<file path="src/rtl/vga_timing_gen_pkg.sv">
// Shared display constants: raster timing plus the geometry that pixel-region blocks decode against.
package vga_timing_gen_pkg;

  localparam int unsigned COORD_W = 10;
  typedef logic [COORD_W-1:0] coord_t;

  localparam int unsigned VGA_CLK_DIV   = 4;
  localparam int unsigned VGA_H_DISPLAY = 640;
  localparam int unsigned VGA_H_FRONT   = 16;
  localparam int unsigned VGA_H_SYNC    = 96;
  localparam int unsigned VGA_H_BACK    = 48;
  localparam int unsigned VGA_V_DISPLAY = 480;
  localparam int unsigned VGA_V_FRONT   = 10;
  localparam int unsigned VGA_V_SYNC    = 2;
  localparam int unsigned VGA_V_BACK    = 33;

  localparam int unsigned VGA_H_TOTAL = VGA_H_DISPLAY + VGA_H_FRONT + VGA_H_SYNC + VGA_H_BACK;
  localparam int unsigned VGA_V_TOTAL = VGA_V_DISPLAY + VGA_V_FRONT + VGA_V_SYNC + VGA_V_BACK;

  localparam int unsigned PLAYER_Y  = 440;
  localparam int unsigned COLUMN0_X = 160;
  localparam int unsigned COLUMN1_X = 240;
  localparam int unsigned COLUMN2_X = 320;
  localparam int unsigned COLUMN3_X = 400;
  localparam int unsigned NOTE_W    = 64;
  localparam int unsigned NOTE_H    = 16;

  // Half-open span test done at 32 bits so an end bound of 1024 cannot alias to 0.
  function automatic logic in_span(coord_t v, int unsigned lo, int unsigned hi);
    return (32'(v) >= lo) && (32'(v) < hi);
  endfunction

endpackage

</file>
<file path="src/rtl/vga_timing_gen_if.sv">
// x/y pixel interface: the timing generator drives it, pixel-region blocks consume it.
interface vga_timing_gen_if;
  import vga_timing_gen_pkg::*;

  coord_t x;
  coord_t y;
  logic   hsync;
  logic   vsync;
  logic   video_on;
  logic   pixel_tick;
  logic   line_start;
  logic   frame_start;

  modport master (
    output x, y, hsync, vsync, video_on, pixel_tick, line_start, frame_start
  );

  modport slave (
    input x, y, hsync, vsync, video_on, pixel_tick, line_start, frame_start
  );

endinterface

</file>
<file path="src/rtl/vga_timing_gen_pixel_tick_gen.sv">
// Clock-enable divider: tick is high one clk in every CLK_DIV, or constantly when CLK_DIV is 1.
module pixel_tick_gen #(
  parameter int unsigned CLK_DIV = 4
) (
  input  logic clk,
  input  logic rst,
  output logic tick
);

  if (CLK_DIV <= 1) begin : g_bypass
    logic unused_ok;
    assign unused_ok = &{1'b0, clk, rst};
    assign tick      = 1'b1;
  end else begin : g_div
    localparam int unsigned W = $clog2(CLK_DIV);
    localparam logic [W-1:0] LAST = W'(CLK_DIV - 1);

    logic [W-1:0] div_cnt;

    always_ff @(posedge clk or posedge rst) begin
      if (rst) begin
        div_cnt <= '0;
      end else if (div_cnt == LAST) begin
        div_cnt <= '0;
      end else begin
        div_cnt <= div_cnt + 1'b1;
      end
    end

    assign tick = (div_cnt == LAST);
  end

endmodule

</file>
<file path="src/rtl/vga_timing_gen.sv">
// Raster scan generator: x/y position, active-low syncs and visible flag, one registered update per pixel tick.
module vga_timing_gen
  import vga_timing_gen_pkg::*;
#(
  parameter int unsigned CLK_DIV   = VGA_CLK_DIV,
  parameter int unsigned H_DISPLAY = VGA_H_DISPLAY,
  parameter int unsigned H_FRONT   = VGA_H_FRONT,
  parameter int unsigned H_SYNC    = VGA_H_SYNC,
  parameter int unsigned H_BACK    = VGA_H_BACK,
  parameter int unsigned V_DISPLAY = VGA_V_DISPLAY,
  parameter int unsigned V_FRONT   = VGA_V_FRONT,
  parameter int unsigned V_SYNC    = VGA_V_SYNC,
  parameter int unsigned V_BACK    = VGA_V_BACK
) (
  input  logic               clk,
  input  logic               rst,
  vga_timing_gen_if.master   vga
);

  localparam int unsigned H_TOTAL    = H_DISPLAY + H_FRONT + H_SYNC + H_BACK;
  localparam int unsigned V_TOTAL    = V_DISPLAY + V_FRONT + V_SYNC + V_BACK;
  localparam int unsigned HS_START   = H_DISPLAY + H_FRONT;
  localparam int unsigned HS_END     = HS_START + H_SYNC;
  localparam int unsigned VS_START   = V_DISPLAY + V_FRONT;
  localparam int unsigned VS_END     = VS_START + V_SYNC;
  localparam coord_t      H_LAST     = coord_t'(H_TOTAL - 1);
  localparam coord_t      V_LAST     = coord_t'(V_TOTAL - 1);

  if (CLK_DIV < 1 || H_TOTAL > 1024 || V_TOTAL > 1024) begin : g_bad_params
    $error("vga_timing_gen: CLK_DIV must be >=1 and H/V totals must not exceed 1024");
  end

  logic   tick;
  coord_t h_cnt;
  coord_t v_cnt;

  pixel_tick_gen #(
    .CLK_DIV(CLK_DIV)
  ) u_pixel_tick_gen (
    .clk (clk),
    .rst (rst),
    .tick(tick)
  );

  // Outputs present the position the counters held at the tick, so they trail h_cnt/v_cnt by one pixel.
  always_ff @(posedge clk or posedge rst) begin
    if (rst) begin
      h_cnt           <= '0;
      v_cnt           <= '0;
      vga.x           <= '0;
      vga.y           <= '0;
      vga.hsync       <= 1'b1;
      vga.vsync       <= 1'b1;
      vga.video_on    <= 1'b0;
      vga.pixel_tick  <= 1'b0;
      vga.line_start  <= 1'b0;
      vga.frame_start <= 1'b0;
    end else begin
      vga.pixel_tick  <= tick;
      vga.line_start  <= tick && (h_cnt == '0);
      vga.frame_start <= tick && (h_cnt == '0) && (v_cnt == '0);
      if (tick) begin
        vga.x        <= h_cnt;
        vga.y        <= v_cnt;
        vga.hsync    <= !in_span(h_cnt, HS_START, HS_END);
        vga.vsync    <= !in_span(v_cnt, VS_START, VS_END);
        vga.video_on <= in_span(h_cnt, 0, H_DISPLAY) && in_span(v_cnt, 0, V_DISPLAY);
        if (h_cnt == H_LAST) begin
          h_cnt <= '0;
          if (v_cnt == V_LAST) begin
            v_cnt <= '0;
          end else begin
            v_cnt <= v_cnt + 1'b1;
          end
        end else begin
          h_cnt <= h_cnt + 1'b1;
        end
      end
    end
  end

endmodule

</file>
<file path="src/flat_wrapper.sv">
// flat-port wrapper written by rule: the top's interface ports become plain ports
module vga_timing_gen_flat import vga_timing_gen_pkg::*;
#(
  parameter int unsigned CLK_DIV   = VGA_CLK_DIV,
  parameter int unsigned H_DISPLAY = VGA_H_DISPLAY,
  parameter int unsigned H_FRONT   = VGA_H_FRONT,
  parameter int unsigned H_SYNC    = VGA_H_SYNC,
  parameter int unsigned H_BACK    = VGA_H_BACK,
  parameter int unsigned V_DISPLAY = VGA_V_DISPLAY,
  parameter int unsigned V_FRONT   = VGA_V_FRONT,
  parameter int unsigned V_SYNC    = VGA_V_SYNC,
  parameter int unsigned V_BACK    = VGA_V_BACK
)
  (clk, rst, vga_x, vga_y, vga_hsync, vga_vsync, vga_video_on, vga_pixel_tick, vga_line_start, vga_frame_start);
  vga_timing_gen_if vga_i ();
  input  logic clk;
  input  logic rst;
  output wire logic [$bits(vga_i.x)-1:0] vga_x;
  output wire logic [$bits(vga_i.y)-1:0] vga_y;
  output wire logic [$bits(vga_i.hsync)-1:0] vga_hsync;
  output wire logic [$bits(vga_i.vsync)-1:0] vga_vsync;
  output wire logic [$bits(vga_i.video_on)-1:0] vga_video_on;
  output wire logic [$bits(vga_i.pixel_tick)-1:0] vga_pixel_tick;
  output wire logic [$bits(vga_i.line_start)-1:0] vga_line_start;
  output wire logic [$bits(vga_i.frame_start)-1:0] vga_frame_start;
  assign vga_x = vga_i.x;
  assign vga_y = vga_i.y;
  assign vga_hsync = vga_i.hsync;
  assign vga_vsync = vga_i.vsync;
  assign vga_video_on = vga_i.video_on;
  assign vga_pixel_tick = vga_i.pixel_tick;
  assign vga_line_start = vga_i.line_start;
  assign vga_frame_start = vga_i.frame_start;
  vga_timing_gen #(.CLK_DIV(CLK_DIV), .H_DISPLAY(H_DISPLAY), .H_FRONT(H_FRONT), .H_SYNC(H_SYNC), .H_BACK(H_BACK), .V_DISPLAY(V_DISPLAY), .V_FRONT(V_FRONT), .V_SYNC(V_SYNC), .V_BACK(V_BACK)) u_core (.clk(clk), .rst(rst), .vga(vga_i));
endmodule
</file>
<file path="config.mk">
export PLATFORM = asap7
export DESIGN_NAME = vga_timing_gen_flat
export DESIGN_NICKNAME = d
export VERILOG_FILES = /design/src/rtl/vga_timing_gen_pkg.sv /design/src/rtl/vga_timing_gen_if.sv /design/src/rtl/vga_timing_gen_pixel_tick_gen.sv /design/src/rtl/vga_timing_gen.sv /design/src/flat_wrapper.sv
export SDC_FILE = /design/constraint.sdc
export NUM_CORES = 1
export LEC_CHECK = 0
export BUFFER_PORTS_ARGS = -buffer_cell BUFx2_ASAP7_75t_R
export CAP_MARGIN = 15
export CELL_PAD_IN_SITES_DETAIL_PLACEMENT = 0
export CELL_PAD_IN_SITES_GLOBAL_PLACEMENT = 1
export CORE_ASPECT_RATIO = 1.25
export CORE_MARGIN = 2.5
export CORE_UTILIZATION = 48
export CORNER = BC
export DETAILED_ROUTE_END_ITERATION = 6
export PLACE_DENSITY = 0.84
export SYNTH_ARGS = -nofsm -noshare
export SYNTH_HDL_FRONTEND = slang
export SYNTH_HIERARCHICAL = 1
export SYNTH_MINIMUM_KEEP_SIZE = 0
export SYNTH_SLANG_ARGS = --single-unit
</file>
<file path="constraint.sdc">
# times in ps, capacitances in fF
create_clock -name clk -period 270 [get_ports clk]
set_clock_uncertainty 20 [all_clocks]
set_input_delay 13.5 -clock clk [delete_from_list [all_inputs] [get_ports clk]]
set_output_delay 13.5 -clock clk [all_outputs]
set_load 10 [all_outputs]
</file>
==> results of run 1 <==
## cells by family (layout without fill, tap and decap cells)
| group | count (synthesis) | after routing |
|---|---|---|
| flops | 48 | 48 |
| xor+xnor | 12 | 12 |
| simple gates | 76 | 76 |
| other cells | 2 | 48 |
| compound gates | 37 | 37 |
| buf+inv | 54 | 90 |
## worst reg2reg max path, stage by stage, from the launching register on
cell and delay, ps:
DFFASRHQNx1 63, OR2x2 23, OR5x1 53, OR5x1 40, XOR2x2 25
## final cells by class
cell class	instances	area [um2]	area share [%]
clock buffer	7	0.831	2.01
multi-input combinational	125	13.1	31.6
timing repair buffer	43	3.35	8.11
clock inverter	1	0.102	0.247
tap	68	1.98	4.79
inverter	39	1.72	4.16
tie	48	2.10	5.08
sequential	48	18.2	44.0
## per-layer routing
layer,vias to the layer above,track usage (%),wire length [um]
M2,1242,9.10,249
M4,19,0.963,32
M6,0,0,0
M1,855,-,-
M7,-,0,0
M3,75,8.33,307
M5,0,1.45,21
## cell usage after synthesis, types with 4 or more instances
cell,count,area (um2)
AND3x1,6,0.525
AND4x1,8,0.816
AND5x1,4,0.467
AO21x1,5,0.437
BUFx2,9,0.656
BUFx3,4,0.350
DFFASRHQNx1,48,18.2
INVx1,38,1.66
NAND2x1,26,2.27
NOR2x1,6,0.525
OA21x2,23,2.35
OR2x2,4,0.350
OR3x1,7,0.612
OR4x1,8,0.816
OR5x1,4,0.467
XNOR2x2,5,0.802
XOR2x2,6,0.962
## how the worst max path moves through the flow
stage	from	endpoint	slack [ps]	depth (start not counted)
2_1_floorplan	u_core/u_pixel_tick_gen/g_div.div_cnt[0]	u_core/v_cnt[8]	41	6
3_3_place_gp	u_core/h_cnt[4]	u_core/v_cnt[8]	42	4
3_5_place_dp	u_core/h_cnt[3]	u_core/v_cnt[8]	40	4
4_1_cts	u_core/h_cnt[3]	u_core/v_cnt[8]	34	4
5_1_grt	u_core/h_cnt[3]	u_core/v_cnt[8]	29	4
6_report	u_core/h_cnt[3]	u_core/v_cnt[8]	32	4
## sequential cells by signal, summed over array words and instances, names as in the netlist
signal / cells
u_core/v_cnt: 10
u_core/vga.y: 10
u_core/vga.frame_start: 1
u_core/h_cnt: 10
u_core/vga.x: 10
u_core/vga.line_start: 1
u_core/u_pixel_tick_gen/g_div.div_cnt: 2
u_core/vga.video_on: 1
u_core/vga.vsync: 1
u_core/vga.pixel_tick: 1
u_core/vga.hsync: 1
## power by group
part           internal, mW  switching, mW  leakage, nW
logic               0.00236         0.0122         15.9
clock network        0.0793         0.0882        0.756
registers             0.159              0         5.06
total                 0.241          0.100         21.7
## what timing repair did
action | in CTS | in global routing
gates resized for setup | 0 | 0
hold buffers | 5 | 0
endpoints found under the hold margin | 21 | 0
==> flow_metrics.tcl, run 1 <==
set metrics [dict create \
    synthSimpleGateAreaFrac_pct 21.1 \
    root_buffer "BUFx2" \
    min_path_type "primary input to async pin" \
    drive_gt1_share_pct 30.5 \
    cp_slowest_cell "DFFASRHQNx1" \
    grt_first_pass_wirelength_um 988 \
    worstSetupPathType "flop to flop" \
    dieHeight_um 14.5 \
    dpl_cell_area_um2 40.1 \
    synth-seq-cells 48 \
    fin_util_pct 60.0 \
    critPathMaxFanout 10 \
    cp-end-kind "flop" \
    path_delay_family "simple AND/OR/NAND/NOR gates" \
    p_leak_nw 21.7 \
    synth_xor_area_share_pct 5.65 \
    wl_per_cell_um 1.61 \
    routed_wl_um 610 \
    rows 34 \
    numPortBuffers 27 \
    synth_seq_area_share_pct 53.0 \
    grt_setup_unrepaired "no" \
    critical_path.cell_chain "OR2x2 -> OR5x1 -> OR5x1 -> XOR2x2" \
    final_nets 312 \
    antennaDiodeCount 0 \
    holdWs_ps 5.43 \
    r2r_end "u_core/v_cnt[8]" \
    cts_tree "built" \
    status "finished clean" \
    power.total_mw 0.341 \
    synth-compound-area-share_pct 11.3 \
    worst_pin_slew_ps 137 \
    setup_violations 0 \
    hold_viol_final 0 \
    numCtsBuffers 5 \
    core-area_um2 68.9 \
    maxCapViolCount 0 \
    powerDensity_nw_per_um2 8250 \
    die_x_um 12.6 \
    vdd_ir_drop_max_uv 2710 \
    ctsLongestPathBuffers 2 \
    fmax_mhz 4200 \
    place.gp.congestion 0.531 \
    synthFlopType "DFFASRHQNx1" \
    clkTransAtPathRegs_ps 33 \
    rrSetupSlack_ps 32 \
    overflow 0 \
    drcViolationCount 0 \
    crit_buf_inv 0 \
    vias 2191 \
    slowest_delay_ps 63 \
    slew_violations 0 \
    critPathLaunchType "flop" \
    grt_max_degree 49 \
    worst_slew_margin_rel_pct 57.1 \
    ys.warnings.count 34 \
    dpl.cell_count 366 \
    reg2reg_depth 4 \
    postSynth.asyncResetShare_pct 100 \
    start_util_pct 49.9 \
    syn_to_final_growth_pct 20.4 \
    r2r_start "u_core/h_cnt[3]" \
    dieArea_um2 182 \
    drtAntennaViolNets 0 \
    grt_use_total_pct 4.10 \
    synth_comb_area_leader "simple AND/OR/NAND/NOR gates" \
    fin_area_um2 41.4 \
    final_cells 379 \
    pin_count 28 \
    nFillCells 420 \
    setup_tns_ps 0 \
    grt_pass1_vias 1974 \
    clock_latency_ps 42 \
    postCtsSetupRepairBufs 0 \
    htreeDepth 2 \
    dr.pass1.iters 2 \
    pre_cts_ws_ps 40.4 \
    ys_types 29 \
    synthAdderAreaFrac_pct 0 \
    cts.sinks 48 \
    synth_cells 229 \
    worst_slack_ps 31.8 \
    syn_area_um2 34.4 \
    crit_arrival_ps 246 \
    min_period_ps 238 \
    avgViaCountPerCell 5.78 \
    mostFrequentLayoutCells "DFFASRHQNx1 (48), TIEHIx1 (48), INVx1 (38)" \
    hpwl_um 465 \
    crit_top_cell "OR5x1" \
    required_ps 278 \
    syn_area_per_cell_um2 0.150 \
    fin_crit_sh_pct 88.2 \
    drt-initial-drc-count 23 \
]
No activity file was read; power rests on OpenSTA's default activity.
==> run 2, diff against run 1 <==
--- a/config.mk
+++ b/config.mk
@@ -9,7 +9,6 @@
 export CAP_MARGIN = 15
 export CELL_PAD_IN_SITES_DETAIL_PLACEMENT = 0
 export CELL_PAD_IN_SITES_GLOBAL_PLACEMENT = 1
-export CORE_ASPECT_RATIO = 1.25
 export CORE_MARGIN = 2.5
 export CORE_UTILIZATION = 48
 export CORNER = BC
==> flow_metrics.tcl, run 2 (same netlist as run 1, synthesis figures left out) <==
set metrics [dict create \
    status "finished clean" \
    hold_viol_final 0 \
    power.total_mw 0.341 \
    core-area_um2 67.8 \
    m2Wirelength_um 245 \
    final_nets 311 \
    wl_per_cell_um 1.65 \
    crit_arrival_ps 247 \
    numCtsBuffers 5 \
    die_x_um 13.5 \
    cts.sinks 48 \
    slowest_delay_ps 61 \
    vdd_ir_drop_max_uv 3070 \
    nFillCells 385 \
    cp_slowest_cell "DFFASRHQNx1" \
    postCtsSetupRepairBufs 0 \
    overflow 0 \
    grt_setup_unrepaired "no" \
    ff_latch_area_um2 18.2 \
    critical_path.cell_chain "OR2x2 -> OR5x1 -> OR5x1 -> XOR2x2" \
    r2r_start "u_core/h_cnt[4]" \
    holdWs_ps 4.47 \
    htreeDepth 2 \
    syn_to_final_growth_pct 19.5 \
    drt-initial-drc-count 52 \
    slew_violations 0 \
    setup_tns_ps 0 \
    numPortBuffers 27 \
    worstSetupPathType "flop to flop" \
    ctsLongestPathBuffers 2 \
    maxCapViolCount 0 \
    place.gp.congestion 0.531 \
    critPathLaunchType "flop" \
    worst_slew_margin_rel_pct 65.5 \
    rows 30 \
    cp-endpoint "u_core/v_cnt[8]" \
    reg2reg_depth 4 \
    min_path_type "primary input to async pin" \
    mostFrequentLayoutCells "DFFASRHQNx1 (48), TIEHIx1 (48), INVx1 (38)" \
    wl_m4_um 53 \
    powerDensity_nw_per_um2 8320 \
    dieArea_um2 181 \
    worst_pin_slew_ps 110 \
    cts_tree "built" \
    fin_crit_sh_pct 88.1 \
    grt_use_total_pct 4.21 \
    critPathLaunch "u_core/h_cnt[4]" \
    rrSetupSlack_ps 32 \
    routed_wl_um 609 \
    drcViolationCount 0 \
    drive_gt1_share_pct 30.3 \
    crit_cells 4 \
    dieHeight_um 13.5 \
    setup_violations 0 \
    clock_latency_ps 42 \
    clkTransAtPathRegs_ps 32 \
    required_ps 279 \
    crit_buf_inv 0 \
    r2r_end "u_core/v_cnt[8]" \
    avgViaCountPerCell 6.07 \
    p_leak_nw 21.6 \
    multi_input_area_um2 13.1 \
    drtAntennaViolNets 0 \
    hpwl_um 463 \
    wl_m3_um 295 \
    dr.pass1.iters 2 \
    path_delay_family "simple AND/OR/NAND/NOR gates" \
    critPathMaxFanout 10 \
    crit_top_cell "OR5x1" \
    fmax_mhz 4200 \
    pin_count 28 \
    root_buffer "BUFx2" \
    antennaDiodeCount 0 \
    vias 2246 \
    grt_pass1_vias 1994 \
    cp-end-kind "flop" \
    grt_first_pass_wirelength_um 999 \
    start_util_pct 50.7 \
    grt_max_degree 49 \
    min_period_ps 238 \
]
run 2: how the worst min path moves through the flow:
stage	to	slack, ps	depth (start not counted)	startpoint
finish	u_core/u_pixel_tick_gen/g_div.div_cnt[0]	4	7	rst
global route	u_core/u_pixel_tick_gen/g_div.div_cnt[0]	4	7	rst
CTS	u_core/u_pixel_tick_gen/g_div.div_cnt[1]	3	7	rst
detailed placement	u_core/u_pixel_tick_gen/g_div.div_cnt[1]	-4	2	rst
global placement	u_core/u_pixel_tick_gen/g_div.div_cnt[1]	-5	2	rst
floorplan	u_core/u_pixel_tick_gen/g_div.div_cnt[0]	-20	1	rst
run 2: final cells by class:
cell class | count | area share, %
tie | 48 | 5.12
clock buffer | 7 | 2.02
inverter | 39 | 4.19
sequential | 48 | 44.3
tap | 60 | 4.26
timing repair buffer | 42 | 7.96
clock inverter | 1 | 0.249
multi-input combinational | 125 | 31.9
run 2: worst reg2reg max path, delay by kind of cell (launching register included):
kind	cells	stage delay (ps)
xor gates and xnor gates	1	26
DFF	1	61
and+or+nand+nor	3	119
run 2: what timing repair did:
| action | 4_1_cts | 5_1_grt |
|---|---|---|
| resized for setup | 0 | 0 |
| hold endpoints to repair | 17 | 0 |
| hold buffers | 5 | 0 |
run 2: power breakdown:
group          internal (mW)  leakage [nW]  switching (mW)
clock network         0.0792         0.756          0.0885
logic                0.00234          15.8          0.0121
registers              0.159          5.06               0
run 2: metrics by stage:
step | cells | worst slack (ps) | area (um2) | utilization [%]
global placement | 357 | 42.7 | 39.7 | 58.6
detailed placement | 357 | 40.1 | 39.7 | 58.6
finish | 370 | 32.2 | 41.0 | 60.5
floorplan | 275 | 41.3 | 36.4 | -
global route | 370 | 27.0 | 41.0 | 60.5
CTS | 370 | 33.5 | 41.0 | 60.5
run 2: layer usage:
| layer | vias to the layer above | GRT usage (%) | part of all wire [%] |
|---|---|---|---|
| M7 | - | 0 | 0 |
| M6 | 0 | 0 | 0 |
| M5 | 0 | 1.05 | 2.3 |
| M4 | 23 | 1.27 | 8.7 |
| M3 | 126 | 8.18 | 48 |
| M2 | 1244 | 9.93 | 40 |
| M1 | 853 | - | - |
==> run 3, diff against run 2 <==
--- a/config.mk
+++ b/config.mk
@@ -16,6 +16,4 @@
 export PLACE_DENSITY = 0.84
 export SYNTH_ARGS = -nofsm -noshare
 export SYNTH_HDL_FRONTEND = slang
-export SYNTH_HIERARCHICAL = 1
-export SYNTH_MINIMUM_KEEP_SIZE = 0
 export SYNTH_SLANG_ARGS = --single-unit
==> flow_metrics.tcl, run 3 <==
set metrics [dict create \
    swShare_pct 34.3 \
    synthAdderAreaFrac_pct 0 \
    synth-compound-area-share_pct 11.3 \
    mostFrequentLayoutCells "DFFASRHQNx1 (48), TIEHIx1 (48), INVx1 (36)" \
    crit_top_cell "OR5x1" \
    holdWs_ps 1.65 \
    netSwitchingPower_mw 0.101 \
    die_x_um 13.3 \
    htreeDepth 2 \
    ys.warnings.count 1 \
    yosys-top-cells-count "DFFASRHQNx1 (48), INVx1 (36), OA21x2 (23)" \
    path_delay_family "simple AND/OR/NAND/NOR gates" \
    synthSimpleGateAreaFrac_pct 19.8 \
    worst_slack_ps 26.4 \
    synth_area_leaders "DFFASRHQNx1 (55%), OA21x2 (7.1%), NAND2x1 (5.5%)" \
    core-area_um2 66.9 \
    ctsLongestPathBuffers 2 \
    synthDominantCellAreaShare_pct 54.9 \
    fmax_mhz 4110 \
    maxCapViolCount 0 \
    cp_slowest_cell "DFFASRHQNx1" \
    vias 2035 \
    fin_area_um2 39.4 \
    nFillCells 383 \
    intPower_mw 0.193 \
    dpl_cell_area_um2 38.6 \
    synth_most_common_cell "DFFASRHQNx1" \
    syn_area_um2 33.1 \
    root_buffer "BUFx2" \
    drcViolationCount 0 \
    synth_comb_area_leader "simple AND/OR/NAND/NOR gates" \
    p_leak_nw 20.1 \
    multi_input_area_um2 12.4 \
    wl_per_cell_um 1.61 \
    status "finished clean" \
    ff_latch_area_um2 18.2 \
    pin_count 28 \
    dieHeight_um 13.3 \
    rows 30 \
    grt_pass1_vias 1844 \
    final_cells 353 \
    setup_violations 0 \
    drive_gt1_share_pct 32.1 \
    critical_path.cell_chain "OR5x1 -> OR5x1 -> OR5x1 -> XOR2x2" \
    min_period_ps 244 \
    start_util_pct 49.5 \
    antennaDiodeCount 0 \
    combPwrFrac_pct 4.6 \
    required_ps 279 \
    clockPowerShare_pct 41.2 \
    powerDensity_nw_per_um2 7460 \
    place.gp.congestion 0.532 \
    worstSetupPathType "flop to flop" \
    critPathLaunchType "flop" \
    crit_arrival_ps 253 \
    postSynth.asyncResetShare_pct 100 \
    drt-initial-drc-count 53 \
    grt_setup_unrepaired "no" \
    avgViaCountPerCell 5.76 \
    overflow 0 \
    worst_slew_margin_rel_pct 59.0 \
    routed_wl_um 570 \
    cts_tree "built" \
    critPathMaxFanout 7 \
    synth-seq-cells 48 \
    hold_viol_final 0 \
    min_path_type "primary input to async pin" \
    synth_seq_area_share_pct 54.9 \
    final_nets 294 \
    drtAntennaViolNets 0 \
    synth_cells 213 \
    power.total_mw 0.294 \
    fin_util_pct 58.8 \
    syn_area_per_cell_um2 0.156 \
    clkTransAtPathRegs_ps 34 \
    numCtsBuffers 5 \
    dieArea_um2 177 \
    ys_types 29 \
    seq_power_share_pct 54.2 \
    slew_violations 0 \
    grt_first_pass_wirelength_um 942 \
    grt_use_total_pct 4.01 \
    vdd_ir_drop_max_uv 2890 \
    dr.pass1.iters 4 \
    slowest_delay_ps 59 \
    synth_xor_area_share_pct 6.29 \
    yosys.area.top_type "DFFASRHQNx1" \
    clock_latency_ps 42 \
    crit_buf_inv 0 \
    worst_pin_slew_ps 131 \
    fin_crit_sh_pct 90.2 \
    dpl.cell_count 343 \
    cts.sinks 48 \
    numPortBuffers 27 \
    pre_cts_ws_ps 34.7 \
    grt_max_degree 45 \
    syn_to_final_growth_pct 18.8 \
    hpwl_um 431 \
    cp-end-kind "flop" \
    synthFlopType "DFFASRHQNx1" \
    setup_tns_ps 0 \
]
run 3: power groups by stage:
| stage | clock network [mW] | registers, mW | logic, mW |
|---|---|---|---|
| finish | 0.121 | 0.159 | 0.0135 |
| global route | 0.130 | 0.159 | 0.0147 |
| CTS | 0.124 | 0.159 | 0.0134 |
| detailed placement | 0 | 0.165 | 0.0127 |
| global placement | 0 | 0.165 | 0.0127 |
| floorplan | 0 | 0.165 | 0.0104 |
run 3: timing repair:
| action | CTS | global route |
|---|---|---|
| setup buffers | 0 | 0 |
| resized for setup | 0 | 0 |
| hold endpoints to repair | 19 | 0 |
| hold buffers | 2 | 0 |
run 3: cells by family (layout without fill, tap and decap cells):
kind of cell | count (synthesis) | after routing
AND/OR/NAND/NOR | 68 | 68
AO/OA/AOI/OAI | 35 | 35
buffers and inverters | 48 | 81
flip-flops | 48 | 48
XOR/XNOR | 13 | 13
other | 1 | 48
run 3: worst min-delay path, cell delays in order:
cell and delay (ps):
BUFx2 10, BUFx2 12, BUFx2 12, INVx1 49
run 3: cell type report:
cell class              count  area share (%)
repair buffers             36            6.93
inverters                  37            4.15
flip-flops and latches     48            46.2
well taps                  60            4.44
clock buffers               5           0.926
tie cells                  48            5.33
clock inverters             3           0.556
multi-input cells         116            31.4
run 3: routing by layer:
layer	GRT usage (%)	wire, um
M7	0	0
M6	0	0
M5	0.950	16
M4	1.60	33
M3	8.15	295
M2	8.73	224
run 3: final timing paths:
path / startpoint / end / slack, ps / cells after the start
max in group asynchronous: rst / u_core.h_cnt[9] / 156 / 5
min reg2reg: u_core.u_pixel_tick_gen.g_div.div_cnt[0] / u_core.u_pixel_tick_gen.g_div.div_cnt[0] / 19 / 0
max reg2reg: u_core.h_cnt[0] / u_core.v_cnt[7] / 26 / 4
max: u_core.h_cnt[0] / u_core.v_cnt[7] / 26 / 4
min: rst / u_core.vga.y[7] / 2 / 4
min in group clk: u_core.u_pixel_tick_gen.g_div.div_cnt[0] / u_core.u_pixel_tick_gen.g_div.div_cnt[0] / 19 / 0
